**config.mk**
```make
export PLATFORM = ihp-sg13g2
export DESIGN_NAME = seg_scan_decoder
export DESIGN_NICKNAME = d
export VERILOG_FILES = /design/src/rtl/seg_scan_pkg.sv /design/src/rtl/seg7_to_bcd.sv /design/src/rtl/seg_scan_decoder.sv
export SDC_FILE = /design/constraint.sdc
export NUM_CORES = 1
export LEC_CHECK = 0
export ABC_CLOCK_PERIOD_IN_PS = 1860
export BUFFER_PORTS_ARGS = -buffer_cell sg13g2_buf_2
export CORE_ASPECT_RATIO = 0.6
export CORE_MARGIN = 24
export CORE_UTILIZATION = 61
export CTS_CLUSTER_DIAMETER = 30
export CTS_CLUSTER_SIZE = 7
export DETAILED_ROUTE_END_ITERATION = 8
export PLACE_DENSITY = 0.87
export SLEW_MARGIN = 40
export SYNTH_ARGS = -nofsm -noshare
export SYNTH_HDL_FRONTEND = slang
export SYNTH_SLANG_ARGS = --single-unit
```
**constraint.sdc**
```tcl
create_clock -name clk -period 1.86 [get_ports clk]
set_clock_uncertainty 0.15 [all_clocks]
set_input_delay 0.093 -clock clk [delete_from_list [all_inputs] [get_ports clk]]
set_output_delay 0.093 -clock clk [all_outputs]
set_load 0.01 [all_outputs]
```
**src/rtl/seg_scan_pkg.sv**
```systemverilog
// rtl/seg_scan_pkg.sv - shared constants and types for the 7-segment scan decoder
//
// Segment patterns are active-low: bit = 0 means the segment is lit.
// Bit order: [7]=a [6]=b [5]=c [4]=d [3]=e [2]=f [1]=g [0]=dp.
package seg_scan_pkg;

    localparam int SEG_A  = 7;
    localparam int SEG_B  = 6;
    localparam int SEG_C  = 5;
    localparam int SEG_D  = 4;
    localparam int SEG_E  = 3;
    localparam int SEG_F  = 2;
    localparam int SEG_G  = 1;
    localparam int SEG_DP = 0;

    // Digit patterns with the decimal point off.
    localparam logic [7:0] SEG_0     = 8'h03;
    localparam logic [7:0] SEG_1     = 8'h9F;
    localparam logic [7:0] SEG_2     = 8'h25;
    localparam logic [7:0] SEG_3     = 8'h0D;
    localparam logic [7:0] SEG_4     = 8'h99;
    localparam logic [7:0] SEG_5     = 8'h49;
    localparam logic [7:0] SEG_6     = 8'h41;
    localparam logic [7:0] SEG_7     = 8'h1F;
    localparam logic [7:0] SEG_8     = 8'h01;
    localparam logic [7:0] SEG_9     = 8'h09;
    localparam logic [7:0] SEG_BLANK = 8'hFF;

    typedef enum logic [1:0] {
        ST_WAIT   = 2'd0,
        ST_ACCEPT = 2'd1,
        ST_HOLD   = 2'd2
    } scan_state_e;

    // Returns {single, index}: single is set only when exactly one select
    // line is low, and index is the digit it selects.
    function automatic logic [2:0] sel_decode(input logic [3:0] sel);
        logic [2:0] r;
        case (sel)
            4'b1110: r = 3'b100;
            4'b1101: r = 3'b101;
            4'b1011: r = 3'b110;
            4'b0111: r = 3'b111;
            default: r = 3'b000;
        endcase
        return r;
    endfunction

endpackage

```
**src/rtl/seg7_to_bcd.sv**
```systemverilog
// rtl/seg7_to_bcd.sv - combinational active-low 7-segment pattern to BCD decoder
//
// Ports:
//   seg     in  [7:0]  active-low segment pattern, dp in bit 0
//   value   out [3:0]  BCD digit, 4'hF when blank or not a digit
//   blank   out        all of a..g off
//   invalid out        neither a digit nor blank
//   dp      out        decimal point lit (independent of the digit decode)
module seg7_to_bcd
    import seg_scan_pkg::*;
(
    input  logic [7:0] seg,
    output logic [3:0] value,
    output logic       blank,
    output logic       invalid,
    output logic       dp
);

    always_comb begin
        value   = 4'hF;
        blank   = 1'b0;
        invalid = 1'b0;
        dp      = ~seg[SEG_DP];
        // The dp bit is excluded so a lit decimal point never changes the digit.
        case (seg[7:1])
            SEG_0[7:1]:     value = 4'd0;
            SEG_1[7:1]:     value = 4'd1;
            SEG_2[7:1]:     value = 4'd2;
            SEG_3[7:1]:     value = 4'd3;
            SEG_4[7:1]:     value = 4'd4;
            SEG_5[7:1]:     value = 4'd5;
            SEG_6[7:1]:     value = 4'd6;
            SEG_7[7:1]:     value = 4'd7;
            SEG_8[7:1]:     value = 4'd8;
            SEG_9[7:1]:     value = 4'd9;
            SEG_BLANK[7:1]: blank = 1'b1;
            default:        invalid = 1'b1;
        endcase
    end

endmodule

```
**src/rtl/seg_scan_decoder.sv**
```systemverilog
// rtl/seg_scan_decoder.sv - deglitching receiver that rebuilds 4-digit snapshots from a scanned display bus
//
// Ports:
//   clk         in        single clock domain
//   rst         in        asynchronous reset, active-low
//   LEDSEL      in  [3:0] digit select, active-low one-hot
//   LEDOUT      in  [7:0] segments, active-low, dp in bit 0
//   digit3..0   out [3:0] decoded BCD per digit, 4'hF when blank or invalid
//   blank       out [3:0] digit i was all segments off
//   invalid     out [3:0] digit i held a non-BCD, non-blank pattern
//   dp          out [3:0] digit i had its decimal point lit
//   frame_done  out       one-cycle pulse; snapshot outputs change on this edge
//   sel_err     out       one-cycle pulse when a stable select has several low bits
module seg_scan_decoder
    import seg_scan_pkg::*;
#(
    parameter int STABLE_CYCLES = 4
) (
    input  logic       clk,
    input  logic       rst,
    input  logic [3:0] LEDSEL,
    input  logic [7:0] LEDOUT,
    output logic [3:0] digit3,
    output logic [3:0] digit2,
    output logic [3:0] digit1,
    output logic [3:0] digit0,
    output logic [3:0] blank,
    output logic [3:0] invalid,
    output logic [3:0] dp,
    output logic       frame_done,
    output logic       sel_err
);

    localparam logic [3:0] STABLE_CNT = 4'(STABLE_CYCLES);

    logic [3:0]       sel_q, sel_d;
    logic [7:0]       out_q, out_d;
    logic [3:0]       cnt_q, cnt_d;
    scan_state_e      state_q, state_d;
    logic [3:0]       seen_q, seen_d;
    logic [3:0][3:0]  sh_val_q, sh_val_d;
    logic [3:0]       sh_blank_q, sh_blank_d;
    logic [3:0]       sh_inv_q, sh_inv_d;
    logic [3:0]       sh_dp_q, sh_dp_d;
    logic [3:0][3:0]  digit_q, digit_d;
    logic [3:0]       blank_q, blank_d;
    logic [3:0]       invalid_q, invalid_d;
    logic [3:0]       dp_q, dp_d;
    logic             frame_done_q, frame_done_d;
    logic             sel_err_q, sel_err_d;

    logic [3:0] dec_value;
    logic       dec_blank;
    logic       dec_invalid;
    logic       dec_dp;
    logic [2:0] sel_info;

    seg7_to_bcd u_dec (
        .seg     (out_q),
        .value   (dec_value),
        .blank   (dec_blank),
        .invalid (dec_invalid),
        .dp      (dec_dp)
    );

    assign sel_info = sel_decode(sel_q);

    // Input register and stability counter. cnt_d is the length of the
    // run of identical samples including the one being registered now.
    always_comb begin
        sel_d = LEDSEL;
        out_d = LEDOUT;
        if ({LEDSEL, LEDOUT} == {sel_q, out_q}) begin
            cnt_d = (cnt_q >= STABLE_CNT) ? STABLE_CNT : cnt_q + 4'd1;
        end else begin
            cnt_d = 4'd1;
        end
    end

    // State transitions look at cnt_d so that ACCEPT always sees the
    // pattern that completed the stable run in sel_q/out_q.
    always_comb begin
        state_d = state_q;
        case (state_q)
            ST_WAIT:   if (cnt_d == STABLE_CNT) state_d = ST_ACCEPT;
            ST_ACCEPT: state_d = (cnt_d == STABLE_CNT) ? ST_HOLD : ST_WAIT;
            ST_HOLD:   if (cnt_d != STABLE_CNT) state_d = ST_WAIT;
            default:   state_d = ST_WAIT;
        endcase
    end

    always_comb begin
        seen_d       = seen_q;
        sh_val_d     = sh_val_q;
        sh_blank_d   = sh_blank_q;
        sh_inv_d     = sh_inv_q;
        sh_dp_d      = sh_dp_q;
        digit_d      = digit_q;
        blank_d      = blank_q;
        invalid_d    = invalid_q;
        dp_d         = dp_q;
        frame_done_d = 1'b0;
        sel_err_d    = 1'b0;

        // Whole-frame publish: every output comes from the same shadow set.
        if (seen_q == 4'hF) begin
            digit_d      = sh_val_q;
            blank_d      = sh_blank_q;
            invalid_d    = sh_inv_q;
            dp_d         = sh_dp_q;
            frame_done_d = 1'b1;
            seen_d       = 4'h0;
        end

        if (state_q == ST_ACCEPT) begin
            if (sel_info[2]) begin
                sh_val_d[sel_info[1:0]]   = dec_value;
                sh_blank_d[sel_info[1:0]] = dec_blank;
                sh_inv_d[sel_info[1:0]]   = dec_invalid;
                sh_dp_d[sel_info[1:0]]    = dec_dp;
                seen_d[sel_info[1:0]]     = 1'b1;
            end else if (sel_q != 4'hF) begin
                // All-high select is inter-digit blanking and is silently skipped.
                sel_err_d = 1'b1;
            end
        end
    end

    always_ff @(posedge clk or negedge rst) begin
        if (!rst) begin
            sel_q        <= 4'hF;
            out_q        <= 8'hFF;
            cnt_q        <= 4'd0;
            state_q      <= ST_WAIT;
            seen_q       <= 4'h0;
            sh_val_q     <= '0;
            sh_blank_q   <= 4'h0;
            sh_inv_q     <= 4'h0;
            sh_dp_q      <= 4'h0;
            digit_q      <= {4{4'hF}};
            blank_q      <= 4'hF;
            invalid_q    <= 4'h0;
            dp_q         <= 4'h0;
            frame_done_q <= 1'b0;
            sel_err_q    <= 1'b0;
        end else begin
            sel_q        <= sel_d;
            out_q        <= out_d;
            cnt_q        <= cnt_d;
            state_q      <= state_d;
            seen_q       <= seen_d;
            sh_val_q     <= sh_val_d;
            sh_blank_q   <= sh_blank_d;
            sh_inv_q     <= sh_inv_d;
            sh_dp_q      <= sh_dp_d;
            digit_q      <= digit_d;
            blank_q      <= blank_d;
            invalid_q    <= invalid_d;
            dp_q         <= dp_d;
            frame_done_q <= frame_done_d;
            sel_err_q    <= sel_err_d;
        end
    end

    assign digit3     = digit_q[3];
    assign digit2     = digit_q[2];
    assign digit1     = digit_q[1];
    assign digit0     = digit_q[0];
    assign blank      = blank_q;
    assign invalid    = invalid_q;
    assign dp         = dp_q;
    assign frame_done = frame_done_q;
    assign sel_err    = sel_err_q;

endmodule

```
==> results of run 1 <==
[metrics by stage]
step | hold WS, ns | utilization (%)
2_1_floorplan | -0.00616 | -
3_3_place_gp | 0.0661 | 70.5
3_5_place_dp | 0.0685 | 70.5
4_1_cts | 0.0850 | 77.0
5_1_grt | 0.0785 | 77.0
6_report | 0.0934 | 77.0
[layout by cell type (no fill, tap or decap), types with 12 or more instances in the layout]
| master | n |
|---|---|
| mux2_1 | 12 |
| xor2_1 | 12 |
| inv_1 | 43 |
| buf_8 | 16 |
| buf_1 | 37 |
| o21ai_1 | 44 |
| dlygate4sd3_1 | 13 |
| nand2_1 | 44 |
| buf_2 | 43 |
| dfrbpq_1 | 79 |
[routing by layer]
metal	vias to the layer above	part of all wire, %	wire (um)
Metal3	54	46	4640
Metal4	0	2.4	247
Metal2	1058	52	5290
Metal5	-	0	0
Metal1	1287	-	-
[area by class of cell]
cell class	instances	area (um^2)	share of cell area, %
clock inverter	1	5.44	0.0759
timing repair buffer	93	871	12.1
clock buffer	17	392	5.47
multi-input combinational	176	1800	25.1
inverter	42	229	3.19
sequential	79	3870	54.0
[cell families (layout without fill, tap and decap cells)]
| kind of cell | after synthesis | after routing | synth area share [%] |
|---|---|---|---|
| compound gates | 61 | 61 | 9.49 |
| xor+xnor | 15 | 15 | 3.54 |
| buf+inv | 59 | 153 | 7.84 |
| flops | 79 | 79 | 62.9 |
| mux | 12 | 12 | 3.54 |
| simple gates | 88 | 88 | 12.7 |
[worst reg2reg max path, delay by kind of cell (launching register included)]
kind	cells	stage delay [ns]
AOI/OAI and AO/OA	1	0.11
buffers and inverters	1	0.21
DFF	1	0.20
and+or+nand+nor	3	0.75
[cells in the mapped netlist]
cell type / n
o21ai_1: 44
a221oi_1: 2
nor3_1: 9
nor2_1: 5
nand3b_1: 4
nor4_2: 1
xor2_1: 12
a21o_1: 5
xnor2_1: 3
nand3_1: 4
nand2b_1: 4
and3_1: 2
dfrbpq_1: 79
nor3_2: 1
a22oi_1: 1
buf_8: 3
buf_16: 2
buf_2: 3
buf_1: 9
nand2_1: 44
nor2b_1: 3
a21oi_1: 9
or4_1: 1
inv_1: 42
mux2_1: 12
nand4_1: 8
and4_1: 2
[power by group through the flow]
stage                     clock network [W]  registers (W)  logic (W)
after global routing                0.00114        0.00231   0.000114
after global placement                    0        0.00233  0.0000826
after detailed placement                  0        0.00233  0.0000854
after floorplan                           0        0.00233  0.0000508
after CTS                           0.00108        0.00231   0.000103
final                               0.00106        0.00231   0.000103
[worst paths after layout]
check                                    startpoint                         to  slack, ns  cells past startpoint
max in group asynchronous                       rst         out_q[0]$_DFF_PN1_       0.73                      5
setup / recovery             state_q[1]$_DFFE_PN0P_  sh_blank_q[3]$_DFFE_PN0P_       0.28                      5
setup reg to reg             state_q[1]$_DFFE_PN0P_  sh_blank_q[3]$_DFFE_PN0P_       0.28                      5
hold reg to reg            sh_val_q[12]$_DFFE_PN0P_      digit3[0]$_DFFE_PN1P_       0.13                      1
hold / removal                            LEDOUT[4]         out_q[4]$_DFF_PN1_       0.09                      3
min in group asynchronous                       rst  sh_blank_q[3]$_DFFE_PN0P_       0.21                      2
[what timing repair did]
action | 4_1_cts | 5_1_grt
endpoints found under the hold margin | 21 | 0
setup endpoints to repair | 0 | 0
resized for setup | 0 | 0
hold buffers | 13 | 0
==> metrics.md, run 1 <==
| Metric | Value |
|---|---|
| Most flops, register | sh_val_q |
| Synth unique cells | 27 |
| CP peak stage delay | 0.42 ns |
| Failing checks | fanout limit |
| Crit-path cells | nand2b_1 > nor3_1 > nand3b_1 > buf_1 > o21ai_1 |
| Ys Warns | 1 |
| Crit-path max FO | 8 |
| Power density over cell area | 484 nW/um^2 |
| GRT Metal2 Usage | 15.8% |
| Metal4 Use GR | 0.0405% |
| Setup WS post-layout | 0.284 ns |
| Pint | 0.00299 W |
| Post-CTS setup buffer count | 0 |
| Area of placed instances | 6560 um^2 |
| Syn-to-layout area delta | 16.5% |
| Sequential area share after synthesis | 62.9% |
| Syn_nets | 328 |
| CP delay by family, top | simple AND/OR/NAND/NOR gates |
| Vias/cell | 5.88 |
| Setup Viol. Count Final | 0 |
| WP data required | 1.90 ns |
| Max-slew headroom | 82.8% |
| RSZ-0062 raised after global routing | no |
| Dpl ws | 0.359 ns |
| Area leader, netlist | dfrbpq_1 |
| Worst-path clk slew | 0.03 ns |
| Largest net degree at the start of global routing | 17 |
| Fillcell total | 385 |
| Row cnt | 19 |
| F_max | 635 MHz |
| Yosys top cell area share | 62.9% |
| Final WL | 10200 um |
| Max reg flops | 16 |
| Worst Hold Class | input port to flop |
| Yosys reg bits | 79 |
| Largest registers | sh_val_q x16, out_q x8 |
| CTS buffer count | 17 |
| Crit path arrival time | 1.62 ns |
| Cell at the slowest stage of the critical path | nand3b_1 |
| Non-Filler Instances | 408 |
| Initial antenna violation count | 0 |
| Setup_tns | 0 ns |
| Sw Ratio | 13.8% |
| Post-route ant nets | 0 |
| Sink Count | 79 |
| Max-cap violations | 0 |
| Crit end category | flop |
| Placed instance count | 377 |
| Startpoint types | flop |
| Slew @ Worst Pin | 0.431 ns |
| Gr busiest metal | Metal2 |
| Die area | 22400 um^2 |
| Final Hold Vio Count | 0 |
| Post-route minimum period | 1.58 ns |
| Synth top area cells | dfrbpq_1 (63%), o21ai_1 (6.5%), nand2_1 (5.2%) |
| Max-fanout violation count | 1 |
| Routed len/inst | 24.9 um |
| Metal3 Resource Use GR | 10.4% |
| Max Slew Vio Count | 0 |
| Tap cells | 0 |
| Core ar. | 9310 um^2 |
| Finished Cell Area | 7170 um^2 |
| Synth Instances | 314 |
| Fin nets | 423 |
| Die height | 126 um |
| Post-synthesis cell area | 6150 um^2 |
| Via count | 2399 |
| Final worst-path cycle share | 84.7% |
| Grt total ovfl | 0 |
| GPL Wtd Cong | 0.510 |
| # H-tree levels | 4 |
| Number of diodes | 0 |
| Root buffer cell | buf_4 |
| Drt pass-1 iters | 6 |
| Starting DRC count in detailed routing | 133 |
| Worst-case clock buffer depth | 2 |
| IO Pins | 44 |
| Hpwl dp | 7920 um |
| Pleak | 181 nW |
| Status | complete, but fails checks |
| GRT Util Overall | 6.43% |
| Clock Power Share | 30.5% |
| Comb power frac | 3.0% |
| Vias in the first global route | 2569 |
| Register share of total power | 66.5% |
| Syn Area/Cell | 19.6 um^2 |
| PortBufs | 43 |
| Die X | 178 um |
| First-pass GRT wire length | 16200 um |
| Psw | 0.000479 W |
| Clock latency at the later pin of the worst-skew pair | 0.33 ns |
| Share of layout cells above drive strength 1 | 15.2% |
| Initial Util | 66.1% |
| # DRC | 0 |
| Power after layout | 0.00347 W |
| Crit path kind | flop to flop |
| Worst ir drop on vdd | 3.18 mV |
| CTS tree | built |
| Worst path bufs/invs | 1 |
No activity file was read; power rests on OpenSTA's default activity.
==> inputs of run 2 (changes only) <==
- ABC_CLOCK_PERIOD_IN_PS: 1860 -> 1400
- CORE_UTILIZATION: 61 -> 51
- PLACE_DENSITY: 0.87 -> 0.77
- clock period: 1.86 -> 1.4 ns (I/O delays scaled with it)
==> metrics.md, run 2 (same netlist as run 1, synthesis figures left out) <==
| Metric | Value |
|---|---|
| Slew @ Worst Pin | 0.303 ns |
| Row cnt | 21 |
| Fillcell total | 496 |
| F_max | 740 MHz |
| CTS tree | built |
| Max-fanout violation count | 1 |
| Final WL | 10500 um |
| Most frequent cells in the layout | dfrbpq_1 (77), buf_2 (51), o21ai_1 (44), nand2_1 (44), inv_1 (43) |
| GPL Wtd Cong | 0.500 |
| Final worst-path cycle share | 96.5% |
| Flop2flop setup slack | 0.05 ns |
| Crit path arrival time | 1.35 ns |
| Hpwl dp | 7540 um |
| Status | complete, but fails checks |
| Power after layout | 0.00563 W |
| IO Pins | 44 |
| Worst Hold End | out_q[3]$_DFF_PN1_ |
| Grt total ovfl | 0 |
| Multi-input logic area | 1820 um^2 |
| Worst Hold Class | input port to flop |
| R2R depth | 7 |
| Syn-to-layout area delta | 24.4% |
| Hold_sp | LEDOUT[3] |
| Tap cells | 0 |
| Starting DRC count in detailed routing | 248 |
| GRT Util Overall | 5.72% |
| PortBufs | 43 |
| Max reg flops | 16 |
| Number of diodes | 0 |
| Setup_tns | 0 ns |
| Most flops, register | sh_val_q |
| Via count | 2491 |
| Post-route minimum period | 1.35 ns |
| Failing checks | fanout limit |
| Sink Count | 79 |
| Combined flip-flop and latch cell area | 3870 um^2 |
| Initial antenna violation count | 0 |
| Pleak | 287 nW |
| Startpoint types | flop |
| Worst hold stages | 3 |
| Vias/cell | 5.99 |
| Worst r2r src | out_q[2]$_DFF_PN1_ |
| Crit path kind | flop to flop |
| Root buffer cell | buf_8 |
| Routed len/inst | 25.2 um |
| First-pass GRT wire length | 16500 um |
| # H-tree levels | 4 |
| Worst ir drop on vdd | 5.49 mV |
| Final Hold Vio Count | 0 |
| Max Slew Vio Count | 0 |
| Max-cap violations | 0 |
| RR Endpoint | sh_inv_q[0]$_DFFE_PN0P_ |
| Largest net degree at the start of global routing | 17 |
| Initial Util | 54.8% |
| CTS buffer count | 17 |
| Crit-path max FO | 6 |
| Core ar. | 11200 um^2 |
| Post-route ant nets | 0 |
| Die X | 190 um |
| Fin nets | 431 |
| Most common cell after layout, fill and taps aside | dfrbpq_1 |
| Crit end category | flop |
| Setup Viol. Count Final | 0 |
| Drt pass-1 iters | 4 |
| Worst-path clk slew | 0.03 ns |
| # DRC | 0 |
| Clock latency at the later pin of the worst-skew pair | 0.29 ns |
| Die height | 133 um |
| Share of layout cells above drive strength 1 | 18.8% |
| Vias in the first global route | 2690 |
| Power density over cell area | 736 nW/um^2 |
| Largest registers | sh_val_q x16, out_q x8 |
| Worst-case clock buffer depth | 2 |
| Die area | 25300 um^2 |
| WP data required | 1.40 ns |
| Max-slew headroom | 87.9% |
==> run 2: worst max-delay path by stage <==
stage	start	endpoint	slack [ns]	depth (start not counted)
floorplan	out_q[6]$_DFF_PN1_	sh_inv_q[0]$_DFFE_PN0P_	0.23	6
global placement	out_q[5]$_DFF_PN1_	state_q[0]$_DFFE_PN0P_	0.11	5
detailed placement	out_q[7]$_DFF_PN1_	sh_val_q[4]$_DFFE_PN0P_	0.03	6
CTS	out_q[7]$_DFF_PN1_	sh_inv_q[1]$_DFFE_PN0P_	0.005	6
global route	out_q[2]$_DFF_PN1_	sh_val_q[4]$_DFFE_PN0P_	-0.04	6
finish	out_q[2]$_DFF_PN1_	sh_inv_q[0]$_DFFE_PN0P_	0.05	7
==> run 2: repair_timing <==
action | in CTS | in global routing
endpoints found under the setup margin | 2 | 16
resized for setup | 0 | 7
hold endpoints to repair | 19 | 0
pin swaps | 1 | 6
setup buffers | 0 | 4
hold buffers | 13 | 0
==> run 2: critical path, cell delays in order (launching register included) <==
cell,delay [ns]
dfrbpq_1,0.23
buf_1,0.13
and4_1,0.13
a221oi_1,0.15
buf_2,0.13
nand3_1,0.07
buf_1,0.12
o21ai_1,0.11
==> run 2: through the flow <==
step                utilization (%)  std cells  cell area [um^2]  hold WS, ns  setup slack, ns
floorplan                         -        314              6150      -0.0292            0.229
global placement               58.8        381              6610       0.0424            0.111
detailed placement             58.8        381              6610       0.0437           0.0313
CTS                            67.4        412              7570       0.0974          0.00484
global route                   68.1        416              7650       0.0970          -0.0427
finish                         68.1        416              7650        0.110           0.0489
==> run 2: layout make-up <==
class | instances | share of cell area [%]
flip-flops and latches | 79 | 50.6
clock buffers | 17 | 9.79
multi-input cells | 176 | 23.7
inverters | 42 | 2.99
repair buffers | 101 | 12.8
clock inverters | 1 | 0.0711
==> run 2: power breakdown <==
part | total, W | internal (W) | switching [W]
Combinational | 0.000139 | 0.0000665 | 0.0000729
Clock | 0.00242 | 0.00171 | 0.000707
Sequential | 0.00308 | 0.00306 | 0.0000200
Total | 0.00563 | 0.00483 | 0.000800
==> run 2: metal layers <==
layer	share of wire, %	wire length [um]	track usage (%)	vias up
Metal3	47	4880	9.57	45
Metal5	0	0	0	-
Metal2	51	5390	13.7	1144
Metal1	-	-	-	1302
Metal4	2.0	210	0.0890	0
